### config.mk
export PLATFORM = ihp-sg13g2
export DESIGN_NAME = toy_loader_flat
export DESIGN_NICKNAME = d
export VERILOG_FILES = /design/src/rtl/toy_loader_if.sv /design/src/rtl/toy_loader.sv /design/src/flat_wrapper.sv
export SDC_FILE = /design/constraint.sdc
export NUM_CORES = 1
export LEC_CHECK = 0
export BUFFER_PORTS_ARGS = -buffer_cell sg13g2_buf_4
export CAP_MARGIN = 5
export CORE_ASPECT_RATIO = 1.75
export CORE_MARGIN = 20
export CORE_UTILIZATION = 36
export DETAILED_ROUTE_END_ITERATION = 7
export SLEW_MARGIN = 20
export SYNTH_ARGS = -nofsm -noshare
export SYNTH_HDL_FRONTEND = slang
export SYNTH_SLANG_ARGS = --single-unit
### constraint.sdc
create_clock -name clk_i -period 1.9 [get_ports clk_i]
set_input_delay 0.19 -clock clk_i [delete_from_list [all_inputs] [get_ports clk_i]]
set_output_delay 0.19 -clock clk_i [all_outputs]
set_load 0.02 [all_outputs]
### src/rtl/toy_loader_if.sv
`default_nettype none
// ----------------------------------------------------------------------------
// mem_rwport : single read/write memory port (8-bit word address, 16-bit data)
// Rev 1.0
// ----------------------------------------------------------------------------
interface mem_rwport;
  logic [7:0]  addr;
  logic [15:0] wdata;
  logic        val;
  logic        wen;
  logic [15:0] rdata;

  modport master (output addr, output wdata, output val, output wen, input rdata);
  modport slave  (input addr, input wdata, input val, input wen, output rdata);
endinterface
`default_nettype wire

### src/rtl/toy_loader.sv
`default_nettype none
// ----------------------------------------------------------------------------
// toy_loader : byte-stream program loader / memory examiner for the TOY machine
// Optional burst checksum + ACK/NAK reply: define LOADER_CKSUM_EN
// Rev 1.0
// ----------------------------------------------------------------------------
module toy_loader #(
  parameter int WIPE_CYCLES = 256
) (
  input  logic        clk_i,
  input  logic        rst_ni,
  input  logic [7:0]  rx_data_i,
  input  logic        rx_valid_i,
  output logic        rx_ready_o,
  output logic [7:0]  tx_data_o,
  output logic        tx_valid_o,
  input  logic        tx_ready_i,
  mem_rwport.master   mem,
  output logic        busy_o,
  output logic        err_o
);

  localparam int c_WIPE_W = (WIPE_CYCLES > 1) ? $clog2(WIPE_CYCLES) : 1;
  localparam logic [c_WIPE_W-1:0] c_WIPE_LAST = c_WIPE_W'(WIPE_CYCLES - 1);
  localparam logic [7:0] c_CMD_W = 8'h57;
  localparam logic [7:0] c_CMD_R = 8'h52;
  localparam logic [7:0] c_CMD_B = 8'h42;

  typedef enum logic [3:0] {
    S_WAIT_CLR, S_IDLE, S_GET_ADDR, S_GET_CNT, S_GET_HI, S_GET_LO,
    S_WRITE, S_READ_REQ, S_READ_WAIT, S_SEND_HI, S_SEND_LO
`ifdef LOADER_CKSUM_EN
    , S_CK, S_SEND_CK
`endif
  } state_t;

  state_t              r_state, w_next;
  logic [c_WIPE_W-1:0] r_wipe;
  logic [7:0]          r_cmd;
  logic [7:0]          r_addr;
  logic [7:0]          r_hi;
  logic [8:0]          r_remain;
  logic [15:0]         r_rd;
  logic                r_err;
  logic [7:0]          r_mem_addr;
  logic [15:0]         r_mem_wdata;
  logic                w_acc;
  logic                w_cmd_ok;
`ifdef LOADER_CKSUM_EN
  logic [7:0]          r_sum;
  logic [7:0]          r_ack;
`endif

  assign w_acc    = rx_valid_i && rx_ready_o;
  assign w_cmd_ok = (rx_data_i == c_CMD_W) || (rx_data_i == c_CMD_R) || (rx_data_i == c_CMD_B);

  always_comb begin
    w_next     = r_state;
    rx_ready_o = 1'b0;
    tx_valid_o = 1'b0;
    tx_data_o  = 8'h00;
    case (r_state)
      S_WAIT_CLR:  if (r_wipe == c_WIPE_LAST) w_next = S_IDLE;
      S_IDLE: begin
        rx_ready_o = 1'b1;
        if (w_acc && w_cmd_ok) w_next = S_GET_ADDR;
      end
      S_GET_ADDR: begin
        rx_ready_o = 1'b1;
        if (w_acc) begin
          if (r_cmd == c_CMD_R)      w_next = S_READ_REQ;
          else if (r_cmd == c_CMD_B) w_next = S_GET_CNT;
          else                       w_next = S_GET_HI;
        end
      end
      S_GET_CNT: begin
        rx_ready_o = 1'b1;
        if (w_acc) w_next = S_GET_HI;
      end
      S_GET_HI: begin
        rx_ready_o = 1'b1;
        if (w_acc) w_next = S_GET_LO;
      end
      S_GET_LO: begin
        rx_ready_o = 1'b1;
        if (w_acc) w_next = S_WRITE;
      end
      S_WRITE: begin
        if (r_cmd != c_CMD_B) w_next = S_IDLE;
        else if (r_remain == 9'd1)
`ifdef LOADER_CKSUM_EN
          w_next = S_CK;
`else
          w_next = S_IDLE;
`endif
        else w_next = S_GET_HI;
      end
      S_READ_REQ:  w_next = S_READ_WAIT;
      S_READ_WAIT: w_next = S_SEND_HI;
      S_SEND_HI: begin
        tx_valid_o = 1'b1;
        tx_data_o  = r_rd[15:8];
        if (tx_ready_i) w_next = S_SEND_LO;
      end
      S_SEND_LO: begin
        tx_valid_o = 1'b1;
        tx_data_o  = r_rd[7:0];
        if (tx_ready_i) w_next = S_IDLE;
      end
`ifdef LOADER_CKSUM_EN
      S_CK: begin
        rx_ready_o = 1'b1;
        if (w_acc) w_next = S_SEND_CK;
      end
      S_SEND_CK: begin
        tx_valid_o = 1'b1;
        tx_data_o  = r_ack;
        if (tx_ready_i) w_next = S_IDLE;
      end
`endif
      default: w_next = S_IDLE;
    endcase
  end

  // Address/data registers only load on entry to an access cycle so they hold afterwards.
  always_ff @(posedge clk_i) begin
    if (!rst_ni) begin
      r_state     <= S_WAIT_CLR;
      r_wipe      <= '0;
      r_cmd       <= 8'h00;
      r_addr      <= 8'h00;
      r_hi        <= 8'h00;
      r_remain    <= 9'd0;
      r_rd        <= 16'h0000;
      r_err       <= 1'b0;
      r_mem_addr  <= 8'h00;
      r_mem_wdata <= 16'h0000;
`ifdef LOADER_CKSUM_EN
      r_sum       <= 8'h00;
      r_ack       <= 8'h00;
`endif
    end else begin
      r_state <= w_next;
      case (r_state)
        S_WAIT_CLR: r_wipe <= r_wipe + 1'b1;
        S_IDLE: if (w_acc) begin
          if (w_cmd_ok) r_cmd <= rx_data_i;
          else          r_err <= 1'b1;
`ifdef LOADER_CKSUM_EN
          r_sum <= 8'h00;
`endif
        end
        S_GET_ADDR: if (w_acc) begin
          r_addr     <= rx_data_i;
          r_mem_addr <= (r_cmd == c_CMD_R) ? rx_data_i : r_mem_addr;
`ifdef LOADER_CKSUM_EN
          r_sum <= r_sum + rx_data_i;
`endif
        end
        S_GET_CNT: if (w_acc) begin
          r_remain <= (rx_data_i == 8'h00) ? 9'd256 : {1'b0, rx_data_i};
`ifdef LOADER_CKSUM_EN
          r_sum <= r_sum + rx_data_i;
`endif
        end
        S_GET_HI: if (w_acc) begin
          r_hi <= rx_data_i;
`ifdef LOADER_CKSUM_EN
          r_sum <= r_sum + rx_data_i;
`endif
        end
        S_GET_LO: if (w_acc) begin
          r_mem_addr  <= r_addr;
          r_mem_wdata <= {r_hi, rx_data_i};
`ifdef LOADER_CKSUM_EN
          r_sum <= r_sum + rx_data_i;
`endif
        end
        S_WRITE: if (r_cmd == c_CMD_B) begin
          r_remain <= r_remain - 9'd1;
          r_addr   <= r_addr + 8'd1;
        end
        S_READ_WAIT: r_rd <= mem.rdata;
`ifdef LOADER_CKSUM_EN
        S_CK: if (w_acc) begin
          r_ack <= (rx_data_i == r_sum) ? 8'h06 : 8'h15;
          if (rx_data_i != r_sum) r_err <= 1'b1;
        end
`endif
        default: ;
      endcase
    end
  end

  assign mem.val   = (r_state == S_WRITE) || (r_state == S_READ_REQ);
  assign mem.wen   = (r_state == S_WRITE);
  assign mem.addr  = r_mem_addr;
  assign mem.wdata = r_mem_wdata;
  assign busy_o    = (r_state != S_IDLE);
  assign err_o     = r_err;

endmodule
`default_nettype wire

### src/flat_wrapper.sv
// flat-port wrapper written by rule: the top's interface ports become plain ports
module toy_loader_flat 
#(
  parameter int WIPE_CYCLES = 256
)
  (clk_i, rst_ni, rx_data_i, rx_valid_i, rx_ready_o, tx_data_o, tx_valid_o, tx_ready_i, busy_o, err_o, mem_addr, mem_wdata, mem_val, mem_wen, mem_rdata);
  mem_rwport mem_i ();
  input  logic clk_i;
  input  logic rst_ni;
  input  logic [7:0] rx_data_i;
  input  logic rx_valid_i;
  output logic rx_ready_o;
  output logic [7:0] tx_data_o;
  output logic tx_valid_o;
  input  logic tx_ready_i;
  output logic busy_o;
  output logic err_o;
  output wire logic [$bits(mem_i.addr)-1:0] mem_addr;
  output wire logic [$bits(mem_i.wdata)-1:0] mem_wdata;
  output wire logic [$bits(mem_i.val)-1:0] mem_val;
  output wire logic [$bits(mem_i.wen)-1:0] mem_wen;
  input wire logic [$bits(mem_i.rdata)-1:0] mem_rdata;
  assign mem_addr = mem_i.addr;
  assign mem_wdata = mem_i.wdata;
  assign mem_val = mem_i.val;
  assign mem_wen = mem_i.wen;
  assign mem_i.rdata = mem_rdata;
  toy_loader #(.WIPE_CYCLES(WIPE_CYCLES)) u_core (.clk_i(clk_i), .rst_ni(rst_ni), .rx_data_i(rx_data_i), .rx_valid_i(rx_valid_i), .rx_ready_o(rx_ready_o), .tx_data_o(tx_data_o), .tx_valid_o(tx_valid_o), .tx_ready_i(tx_ready_i), .mem(mem_i), .busy_o(busy_o), .err_o(err_o));
endmodule
### ihp-sg13g2_excerpts/config.mk
# From ihp-sg13g2/config.mk (excerpt)
# A value set with ?= is a default, which the design's own settings replace.
export DONT_USE_CELLS += \
sg13g2_lgcp_1 \
sg13g2_sighold \
sg13g2_slgcp_1 \
sg13g2_dfrbp_2
export IO_PLACER_V ?= Metal2
export IO_PLACER_H ?= Metal3
export CORE_MARGIN ?= 17.5
export PLACE_DENSITY ?= 0.65
export MIN_ROUTING_LAYER    ?= Metal2
export MAX_ROUTING_LAYER    ?= Metal5
### ihp-sg13g2_excerpts/tech.lef
# From ihp-sg13g2/lef/sg13g2_tech.lef (excerpt)
LAYER Metal1
  TYPE ROUTING ;
  DIRECTION HORIZONTAL ;
  PITCH 0.42 ;
  WIDTH 0.16 ;
END Metal1
LAYER Metal2
  TYPE ROUTING ;
  DIRECTION VERTICAL ;
  PITCH 0.48 ;
  WIDTH 0.20 ;
END Metal2
LAYER Metal3
  TYPE ROUTING ;
  DIRECTION HORIZONTAL ;
  PITCH 0.42 ;
  WIDTH 0.20 ;
END Metal3
LAYER Metal4
  TYPE ROUTING ;
  DIRECTION VERTICAL ;
  PITCH 0.48 ;
  WIDTH 0.20 ;
END Metal4
LAYER Metal5
  TYPE ROUTING ;
  DIRECTION HORIZONTAL ;
  PITCH 0.42 ;
  WIDTH 0.20 ;
END Metal5
# From ihp-sg13g2/lef/sg13g2_stdcell.lef (excerpt)
SITE CoreSite
  CLASS CORE ;
  SIZE 0.48 BY 3.78 ;
END CoreSite
### ihp-sg13g2_excerpts/setRC.tcl
# From ihp-sg13g2/setRC.tcl (excerpt)
# kohm/um and pF/um, for estimates until the routed wires are extracted.
set_layer_rc -layer Metal2 -resistance 2.53519E-03 -capacitance 1.69121E-04
set_layer_rc -layer Metal3 -resistance 1.54329E-03 -capacitance 1.82832E-04
set_layer_rc -layer Metal4 -resistance 6.31424E-04 -capacitance 1.66454E-04
set_layer_rc -layer Metal5 -resistance 6.84051E-04 -capacitance 8.57431E-05
set_wire_rc -signal -resistance 2.07259E-03 -capacitance 1.73072E-04
set_wire_rc -clock -resistance 2.48603E-03 -capacitance 1.44812E-04
### ihp-sg13g2_excerpts/cells.lib
/* Parts of the Liberty data used for synthesis and timing (excerpt, values as in the source). It
   holds, for a selection of cell families, the type with the most total area after synthesis (run
   1). Some cells of the worst setup path after layout (run 1) are included. Delay tables are given
   for some arcs of that path. Further tables are examples, with their first few index points only.
   Other cells, attributes and tables are omitted. */
/* ihp-sg13g2/lib/sg13g2_stdcell_typ_1p20V_25C.lib */
library (sg13g2_stdcell_typ_1p20V_25C) {
  delay_model : table_lookup;
  capacitive_load_unit (1,pf);
  leakage_power_unit : "1pW";
  time_unit : "1ns";
  voltage_unit : "1V";
  nom_temperature : 25;
  nom_voltage : 1.2;
  operating_conditions (sg13g2_stdcell_typ_1p20V_25C) {
    process : 1;
    temperature : 25;
    voltage : 1.2;
  }
  lu_table_template (TIMING_DELAY_7x7ds1) {
    variable_1 : input_net_transition;
    variable_2 : total_output_net_capacitance;
  }
  power_lut_template (passive_POWER_7x1ds1) {
    variable_1 : input_transition_time;
  }
  cell (sg13g2_a21oi_1) {
    area : 9.072;
    cell_leakage_power : 114.477;
    pin (Y) {
      direction : "output";
      function : "!((A1*A2)+B1)";
      max_capacitance : 0.3;
    }
    pin (A1) {
      direction : "input";
      capacitance : 0.00301392;
    }
    pin (A2) {
      direction : "input";
      capacitance : 0.00304949;
    }
    pin (B1) {
      direction : "input";
      capacitance : 0.00287829;
    }
  }
  cell (sg13g2_buf_4) {
    area : 14.5152;
    pin (X) {
      direction : "output";
      function : "A";
      max_capacitance : 1.2;
      timing () {
        related_pin : "A";
        timing_sense : positive_unate;
        timing_type : combinational;
        cell_rise (TIMING_DELAY_7x7ds1) {
          index_1 ("0.0186, 0.0966, 0.174, 0.3294, 0.6408, 1.263, 2.5074");
          index_2 ("0.001, 0.0936, 0.156, 0.2592, 0.432, 0.72, 1.2");
          values ( \
            "0.0708627, 0.146472, 0.190494, 0.262318, 0.382614, 0.582578, 0.915767", \
            "0.112562, 0.189354, 0.233147, 0.305124, 0.425221, 0.625319, 0.958699", \
            "0.142069, 0.221334, 0.264958, 0.336668, 0.456993, 0.657009, 0.989728", \
            "0.186016, 0.270647, 0.313167, 0.384914, 0.504516, 0.704125, 1.03711", \
            "0.250398, 0.343617, 0.387176, 0.458528, 0.576566, 0.774763, 1.10751", \
            "0.343592, 0.452729, 0.497676, 0.567669, 0.685707, 0.882699, 1.21466", \
            "0.476174, 0.609273, 0.659483, 0.731131, 0.84833, 1.04444, 1.3752" \
          );
        }
      }
    }
    pin (A) {
      direction : "input";
      capacitance : 0.00370215;
    }
  }
  cell (sg13g2_dfrbpq_1) {
    area : 48.9888;
    cell_leakage_power : 510.516;
    pin (Q) {
      direction : "output";
      function : "IQ";
      max_capacitance : 0.3;
      timing () {
        related_pin : "CLK";
        timing_sense : non_unate;
        timing_type : rising_edge;
        cell_rise (TIMING_DELAY_7x7ds1) {
          index_1 ("0.0186, 0.0966, 0.174, 0.3294, 0.6408, 1.263, 2.5074");
          index_2 ("0.001, 0.0234, 0.039, 0.0648, 0.108, 0.18, 0.3");
          values ( \
            "0.156312, 0.221556, 0.264872, 0.336742, 0.456284, 0.655461, 0.98727", \
            "0.193883, 0.259702, 0.303134, 0.374646, 0.494267, 0.693571, 1.02603", \
            "0.219552, 0.28525, 0.328671, 0.400172, 0.519756, 0.718981, 1.05283", \
            "0.258003, 0.323679, 0.367198, 0.438686, 0.558207, 0.75734, 1.0894", \
            "0.313349, 0.378983, 0.422406, 0.494019, 0.613563, 0.812697, 1.14462", \
            "0.389671, 0.455303, 0.498808, 0.570266, 0.689911, 0.889149, 1.22102", \
            "0.492522, 0.55849, 0.601935, 0.673454, 0.793027, 0.992345, 1.32417" \
          );
        }
      }
    }
    pin (CLK) {
      direction : "input";
      capacitance : 0.00276968;
      internal_power () {
        rise_power (passive_POWER_7x1ds1) {
          index_1 ("0.0186, 0.0966");
          values ( \
            "0.0110468, 0.0106605" \
          );
        }
      }
    }
    pin (D) {
      direction : "input";
      capacitance : 0.00141962;
    }
    pin (RESET_B) {
      direction : "input";
      capacitance : 0.00508666;
    }
    ff (IQ,IQN) {
      clear : "RESET_B'";
      clocked_on : "CLK";
      next_state : "D";
    }
  }
  cell (sg13g2_inv_1) {
    area : 5.4432;
    pin (Y) {
      direction : "output";
      function : "!(A)";
      max_capacitance : 0.3;
      timing () {
        related_pin : "A";
        timing_sense : negative_unate;
        timing_type : combinational;
        cell_fall (TIMING_DELAY_7x7ds1) {
          index_1 ("0.0186, 0.0966, 0.174, 0.3294, 0.6408, 1.263, 2.5074");
          index_2 ("0.001, 0.0234, 0.039, 0.0648, 0.108, 0.18, 0.3");
          values ( \
            "0.0198838, 0.0721482, 0.106608, 0.163526, 0.258838, 0.417664, 0.68239", \
            "0.0396842, 0.11785, 0.155482, 0.21366, 0.309006, 0.467732, 0.732414", \
            "0.0504068, 0.151895, 0.196172, 0.259858, 0.357974, 0.517016, 0.781368", \
            "0.0639681, 0.20284, 0.259958, 0.33725, 0.447722, 0.613551, 0.87889", \
            "0.0825663, 0.278092, 0.355484, 0.457674, 0.59548, 0.788178, 1.07181", \
            "0.10692, 0.382434, 0.493138, 0.633677, 0.820791, 1.06594, 1.40599", \
            "0.138582, 0.518518, 0.678865, 0.883179, 1.1421, 1.4823, 1.92415" \
          );
        }
      }
    }
    pin (A) {
      direction : "input";
      capacitance : 0.00286745;
    }
  }
  cell (sg13g2_mux2_1) {
    area : 18.144;
    cell_leakage_power : 246.339;
    pin (X) {
      direction : "output";
      function : "(!S*A0)+(S*A1)";
      max_capacitance : 0.3;
    }
    pin (A0) {
      direction : "input";
      capacitance : 0.00278055;
    }
    pin (A1) {
      direction : "input";
      capacitance : 0.00288461;
    }
    pin (S) {
      direction : "input";
      capacitance : 0.00505031;
    }
  }
}
Use of the excerpt's cells after synthesis (run 1)
cells by type
  cell type         number  area of all instances (µm²)
  dfrbpq_1          86      4213.0
  mux2_1            35      635.0
  a21oi_1           44      399.2
  inv_1             18      98.0
  buf_4             1       14.5
  other types (30)  341     3285.5
  total             525     8645.2

Cell delays on the worst setup path of the routed design (run 1)
With extracted wires. A load is pins plus wire; the timer also models wire resistance, so a delay can differ from the table's value at that load.

launch
  path kind = register to output
  launch clock arrival = 0.2936 ns

arc by arc
  cell type  pins      transitions   input wire delay (ns)  input transition (ns)  fanout  load capacitance (pF)  cell delay (ns)
  dfrbpq_1   CLK -> Q  rise -> rise  0.0000                 0.0292                 6       0.0215                 0.2212
  buf_1      A -> X    rise -> rise  0.0002                 0.0945                 8       0.0438                 0.2049
  inv_1      A -> Y    rise -> fall  0.0007                 0.1833                 2       0.0080                 0.0836
  nor2_1     B -> Y    fall -> rise  0.0000                 0.0586                 8       0.0448                 0.3088
  a22oi_1    A2 -> Y   rise -> fall  0.0005                 0.3761                 1       0.0035                 0.1508
  nor2_1     B -> Y    fall -> rise  0.0000                 0.0908                 1       0.0075                 0.0984
  buf_4      A -> X    rise -> rise  0.0001                 0.0892                 1       0.0232                 0.1268

at the end point
  arrival = 1.4899 ns
  data required time = 1.7100 ns
  setup slack = 0.2201 ns

==> results of run 1 <==
==> metrics by stage <==
step	instance area, um^2	hold WS (ns)	setup WS [ns]
after floorplan	9260	0.263	0.662
after global placement	9990	0.276	0.444
after detailed placement	9990	0.276	0.394
after CTS	10800	0.0321	0.212
after global routing	10800	0.0227	0.0912
final	10800	0.0521	0.220
==> flip-flops by register name, summed over array words and instances, names as in the netlist <==
signal            flops
u_core.mem.wdata     16
u_core.r_rd          16
u_core.r_remain       9
u_core.mem.addr       8
u_core.r_addr         8
u_core.r_cmd          8
u_core.r_hi           8
u_core.r_wipe         8
u_core.r_state        4
u_core.err_o          1
==> worst max-delay path, cell delays in order, from the launching register on <==
cell and delay, ns:
dfrbpq_1 0.22, buf_1 0.20, inv_1 0.08, nor2_1 0.31, a22oi_1 0.15, nor2_1 0.10, buf_4 0.13
==> power by group <==
group	internal, mW	switching (mW)	total (mW)
registers	2.61	0.0686	2.67
clock network	1.27	0.591	1.87
logic	0.302	0.406	0.708
total	4.18	1.07	5.25
==> area by class of cell <==
| cell class | count | area [um^2] | area share (%) |
|---|---|---|---|
| Clock inverter | 10 | 54.4 | 0.504 |
| Tie cell | 86 | 624 | 5.78 |
| Sequential cell | 86 | 4210 | 39.0 |
| Clock buffer | 17 | 749 | 6.94 |
| Inverter | 18 | 98.0 | 0.908 |
| Timing Repair Buffer | 106 | 1240 | 11.5 |
| Multi-Input combinational cell | 372 | 3810 | 35.3 |
==> routing by layer <==
layer | part of all wire [%] | track usage (%)
Metal2 | 59 | 17.9
Metal3 | 37 | 8.22
Metal4 | 4.3 | 0.230
Metal5 | 0 | 0
==> cell usage after synthesis, drive strengths merged, types with 10 or more instances <==
master and number:
nor4 10, a22oi 11, nor3 22, o21ai 34, and2 43, buf 48
inv 18, dfrbpq 86, nor2 46, nand3 21, mux2 35, a21oi 44
nand2 33, nor2b 15, nand2b 18
==> cells by family (layout without fill, tap and decap cells) <==
logic type                Yosys count  in the layout
AOI/OAI and AO/OA                  96             96
xor gates and xnor gates            9              9
buffers and inverters              66            151
DFF                                86             86
muxes                              35             35
other                               1             86
and+or+nand+nor                   232            232
==> layout by cell type (no fill, tap or decap), drive strengths merged, types with 10 or more instances in the layout <==
cell type and n:
a21oi 44, a22oi 11, and2 43, buf 123, dfrbpq 86, inv 28, mux2 35, nand2 33
nand2b 18, nand3 21, nor2 46, nor2b 15, nor3 22, nor4 10, o21ai 34, tiehi 86
==> path summary, 6_finish.rpt <==
check,endpoint,startpoint
setup / recovery,tx_data_o[3],u_core.r_state[1]$_SDFFE_PN0P_
hold / removal,u_core.r_rd[2]$_SDFFE_PN0P_,rst_ni
setup reg to reg,u_core.r_wipe[7]$_SDFFE_PN0P_,u_core.r_state[3]$_SDFFE_PN0P_
hold reg to reg,u_core.r_cmd[3]$_SDFFE_PN0P_,u_core.r_cmd[3]$_SDFFE_PN0P_
==> results.sh, run 1 <==
export IMPL_status="finished, violations left"
export IMPL_violations="fanout limit"
export IMPL_path_class="reg -> out"
export IMPL_setup_viol=0
export IMPL_portBuffers=65
export IMPL_num_vias=4063
export IMPL_drtIter0Drc=203
export IMPL_skew_ns=0.00469
export IMPL_die_h_um=245
export IMPL_grt_remaining_overflow=0
export IMPL_hold_violations=0
export IMPL_min_period_ns=1.68
export IMPL_ys_seq_elements=86
export IMPL_ff2ff_setup_slack_ns=0.37
export IMPL_final_cells=695
export IMPL_powerDensity_nw_per_um2=486
export IMPL_grt_first_pass_wirelength_um=27600
export IMPL_crit_required_ns=1.71
export IMPL_finalPower_mw=5.25
export IMPL_ant_nets=0
export IMPL_seq_area_frac_synth_pct=48.7
export IMPL_drive_gt1_share_pct=13.1
export IMPL_reg2reg_depth=6
export IMPL_slew_viol_final=0
export IMPL_io_pins=66
export IMPL_end_kind="output port"
export IMPL_tns_ns=0
export IMPL_critPathMaxFanout=8
export IMPL_final_net_count=715
export IMPL_cts_setup_buffers=0
export IMPL_yosysTopAreaCellShare_pct=48.7
export IMPL_drc=0
export IMPL_synth_compound_area_share_pct=10.7
export IMPL_dieWidth_um=157
export IMPL_drt_vias_per_instance=5.85
export IMPL_wl_metal3_um=6340
export IMPL_muxShareOfSynthArea_pct=7.35
export IMPL_synthCells=525
export IMPL_synth_comb_area_leader="simple AND/OR/NAND/NOR gates"
export IMPL_gp_congestion=0.511
export IMPL_tightest_slew_ns=0.451
export IMPL_holdPathStages=2
export IMPL_wl_per_cell_um=25.0
export IMPL_drv_fanout=1
export IMPL_synth_flop_cell="dfrbpq_1"
export IMPL_grt_max_degree=17
export IMPL_first_pass_iters=4
export IMPL_taps=0
export IMPL_placedCellCount=668
export IMPL_num_antenna_cells=0
export IMPL_hp_class="in -> reg"
export IMPL_rsz0062_at_grt="no"
export IMPL_path_clk_slew_ns=0.03
export IMPL_wl_metal4_um=745
export IMPL_fmax_ghz=0.595
export IMPL_synth_distinct_cells=35
export IMPL_die_area_um2=38500
export IMPL_grt_antenna_before_repair=0
export IMPL_initial_core_util_pct=37.0
export IMPL_nFillCells=1410
export IMPL_rows=53
export IMPL_core_um2=23400
export IMPL_grt_use_total_pct=6.36
export IMPL_dp_hpwl_um=13700
export IMPL_metal2_length_um=10300
export IMPL_clkSinkCount=86
export IMPL_drv_cap=0
export IMPL_startpoint_type="register"
export IMPL_finalWirelength_um=17400
export IMPL_crit_arrival_ns=1.49
export IMPL_slew_headroom_pct=82.0
export IMPL_cts_buffer_depth=2
export IMPL_post_cts_resize_count=0
export IMPL_yosys_area_top_type="dfrbpq_1"
export IMPL_grt_pass1_vias=4024
export IMPL_fin_crit_sh_pct=88.4
export IMPL_root_buffer="buf_8"
export IMPL_synthSimpleGateAreaFrac_pct=24.5
export IMPL_vdd_drop_max_mv=6.49
export IMPL_cts_tree="built"
export IMPL_h_tree_depth=4
export IMPL_postCtsHoldBufs=0
export IMPL_yosysWarnings=1
export IMPL_final_util_pct=46.2
export IMPL_clkLatencyLatePin_ns=0.30
export IMPL_area_delta_synth_final_pct=24.8
export IMPL_synth_area_um2=8650
export IMPL_synth_area_per_cell_um2=16.5
export IMPL_synthXorXnorAreaFrac_pct=1.51
export IMPL_synthTopCellsByArea="dfrbpq_1 (49%), mux2_1 (7.3%), a21oi_1 (4.6%)"
export IMPL_p_leak_nw=841
export IMPL_cts_buffers=17
No activity file was read; power rests on OpenSTA's default activity.
==> run 2: changes to the inputs <==
--- a/config.mk
+++ b/config.mk
@@ -11,6 +11,7 @@
 export CORE_MARGIN = 20
 export CORE_UTILIZATION = 36
 export DETAILED_ROUTE_END_ITERATION = 7
+export PLACE_DENSITY_LB_ADDON = 0.05
 export SLEW_MARGIN = 20
 export SYNTH_ARGS = -nofsm -noshare
 export SYNTH_HDL_FRONTEND = slang
==> run 2 against run 1 <==
  * The flow still finishes with violations (fanout limit)
  * Register-to-register slack worse by 0.11 ns
  * Via count down 1.9%
  * Hold slack better by 0.045 ns
  * Fmax up 0.26%
  * Non-clock buffer count up 1
  * Die area unchanged
  * Core utilization up 0.054 points
==> results.sh, run 2 (same netlist as run 1, synthesis figures left out) <==
export IMPL_path_class="reg -> out"
export IMPL_holdWs_ns=0.0973
export IMPL_gp_congestion=0.506
export IMPL_setup_viol=0
export IMPL_reg2reg_depth=6
export IMPL_powerDensity_nw_per_um2=486
export IMPL_grt_max_degree=17
export IMPL_finalWirelength_um=17800
export IMPL_grt_first_pass_wirelength_um=27700
export IMPL_reg2reg_from="u_core.r_state[0]$_SDFFE_PN0P_"
export IMPL_dp_hpwl_um=14100
export IMPL_tightest_slew_ns=0.432
export IMPL_final_cell_mix="dfrbpq_1 (86), tiehi (86), buf_4 (66)"
export IMPL_crit_required_ns=1.71
export IMPL_cts_tree="built"
export IMPL_die_h_um=245
export IMPL_taps=0
export IMPL_fin_crit_sh_pct=88.2
export IMPL_clkSinkCount=86
export IMPL_path_clk_slew_ns=0.03
export IMPL_grt_pass1_vias=3988
export IMPL_hp_class="in -> reg"
export IMPL_postCtsHoldBufs=0
export IMPL_tns_ns=0
export IMPL_area_delta_synth_final_pct=25.0
export IMPL_final_net_count=716
export IMPL_wl_metal4_um=879
export IMPL_critPathSlowestCell="nor2_1"
export IMPL_holdPathStages=3
export IMPL_pre_cts_ws_ns=0.306
export IMPL_drv_fanout=1
export IMPL_p_leak_nw=836
export IMPL_slew_viol_final=0
export IMPL_cp_buffers_inverters=3
export IMPL_ff2ff_setup_slack_ns=0.26
export IMPL_cts_buffers=17
export IMPL_crit_arrival_ns=1.49
export IMPL_finalPower_mw=5.25
export IMPL_violations="fanout limit"
export IMPL_fmax_ghz=0.597
export IMPL_nFillCells=1439
export IMPL_end_kind="output port"
export IMPL_root_buffer="buf_8"
export IMPL_rows=53
export IMPL_initial_core_util_pct=37.0
export IMPL_wl_per_cell_um=25.6
export IMPL_drc=0
export IMPL_vdd_drop_max_mv=8.84
export IMPL_grt_use_total_pct=6.44
export IMPL_seqCellArea_um2=4210
export IMPL_multi_input_area_um2=3810
export IMPL_min_period_ns=1.68
export IMPL_core_um2=23400
export IMPL_min_from="rx_data_i[3]"
export IMPL_grt_remaining_overflow=0
export IMPL_post_cts_resize_count=0
export IMPL_ant_nets=0
export IMPL_worst_path_most_repeated_cell="nor2_1"
export IMPL_grt_antenna_before_repair=0
export IMPL_cts_buffer_depth=2
export IMPL_path_cells="buf_1 -> inv_1 -> nor2_1 -> a22oi_1 -> nor2_1 -> buf_4"
export IMPL_drv_cap=0
export IMPL_num_vias=3984
export IMPL_hold_violations=0
export IMPL_drt_vias_per_instance=5.72
export IMPL_status="finished, violations left"
export IMPL_io_pins=66
export IMPL_startpoint_type="register"
export IMPL_portBuffers=65
export IMPL_metal2_length_um=9950
export IMPL_dieWidth_um=157
export IMPL_r2r_end="u_core.r_state[1]$_SDFFE_PN0P_"
export IMPL_setup_ws_ns=0.224
export IMPL_drive_gt1_share_pct=13.1
export IMPL_h_tree_depth=4
export IMPL_clkLatencyLatePin_ns=0.29
export IMPL_num_antenna_cells=0
export IMPL_die_area_um2=38500
export IMPL_cts_setup_buffers=0
export IMPL_critPathMaxFanout=8
export IMPL_first_pass_iters=4
export IMPL_critical_path_top_delay_family="simple AND/OR/NAND/NOR gates"
export IMPL_max_stage_delay_ns=0.32
export IMPL_drtIter0Drc=235
export IMPL_min_to="u_core.r_hi[3]$_SDFFE_PN0P_"
export IMPL_skew_ns=0.00611
export IMPL_slew_headroom_pct=82.8
export IMPL_rsz0062_at_grt="no"
export IMPL_wl_metal3_um=6980
-- run 2: worst max-delay path by stage --
stage / startpoint / to / slack, ns / cells past startpoint
after detailed placement: u_core.r_state[0]$_SDFFE_PN0P_ / u_core.r_state[1]$_SDFFE_PN0P_ / 0.31 / 6
after global routing: u_core.r_state[1]$_SDFFE_PN0P_ / tx_data_o[7] / 0.09 / 6
after floorplan: u_core.r_state[3]$_SDFFE_PN0P_ / u_core.r_wipe[7]$_SDFFE_PN0P_ / 0.66 / 7
after global placement: u_core.r_state[0]$_SDFFE_PN0P_ / u_core.r_state[1]$_SDFFE_PN0P_ / 0.28 / 6
after CTS: u_core.r_state[1]$_SDFFE_PN0P_ / tx_data_o[7] / 0.20 / 6
final: u_core.r_state[1]$_SDFFE_PN0P_ / tx_data_o[7] / 0.22 / 6
-- run 2: stage by stage --
stage | cell area, um^2 | util, % | instances
6_report | 10800 | 46.2 | 696
5_1_grt | 10800 | 46.2 | 696
4_1_cts | 10800 | 46.2 | 696
3_5_place_dp | 10000 | 42.8 | 669
3_3_place_gp | 10000 | 42.8 | 669
2_1_floorplan | 9260 | - | 610
-- run 2: area by class of cell --
type / count / area share [%]
repair buffers: 107 / 11.6
tie cells: 86 / 5.78
clock inverters: 10 / 0.504
clock buffers: 17 / 6.94
multi-input cells: 372 / 35.2
inverters: 18 / 0.907
flip-flops and latches: 86 / 39.0
-- run 2: tightest hold or removal path, stage by stage --
cell and delay, ns:
buf_4 0.08, nand2_1 0.04, a21oi_1 0.05
-- run 2: power breakdown --
group	internal (mW)	switching [mW]	total (mW)
Combinational	0.306	0.417	0.723
Sequential	2.61	0.0639	2.67
Clock	1.27	0.584	1.86
-- run 2: metal layers --
metal	vias up	global-route usage (%)	share of wire, %
Metal1	2113	-	-
Metal2	1780	17.6	56
Metal3	91	8.88	39
Metal4	0	0.115	4.9
Metal5	-	0	0
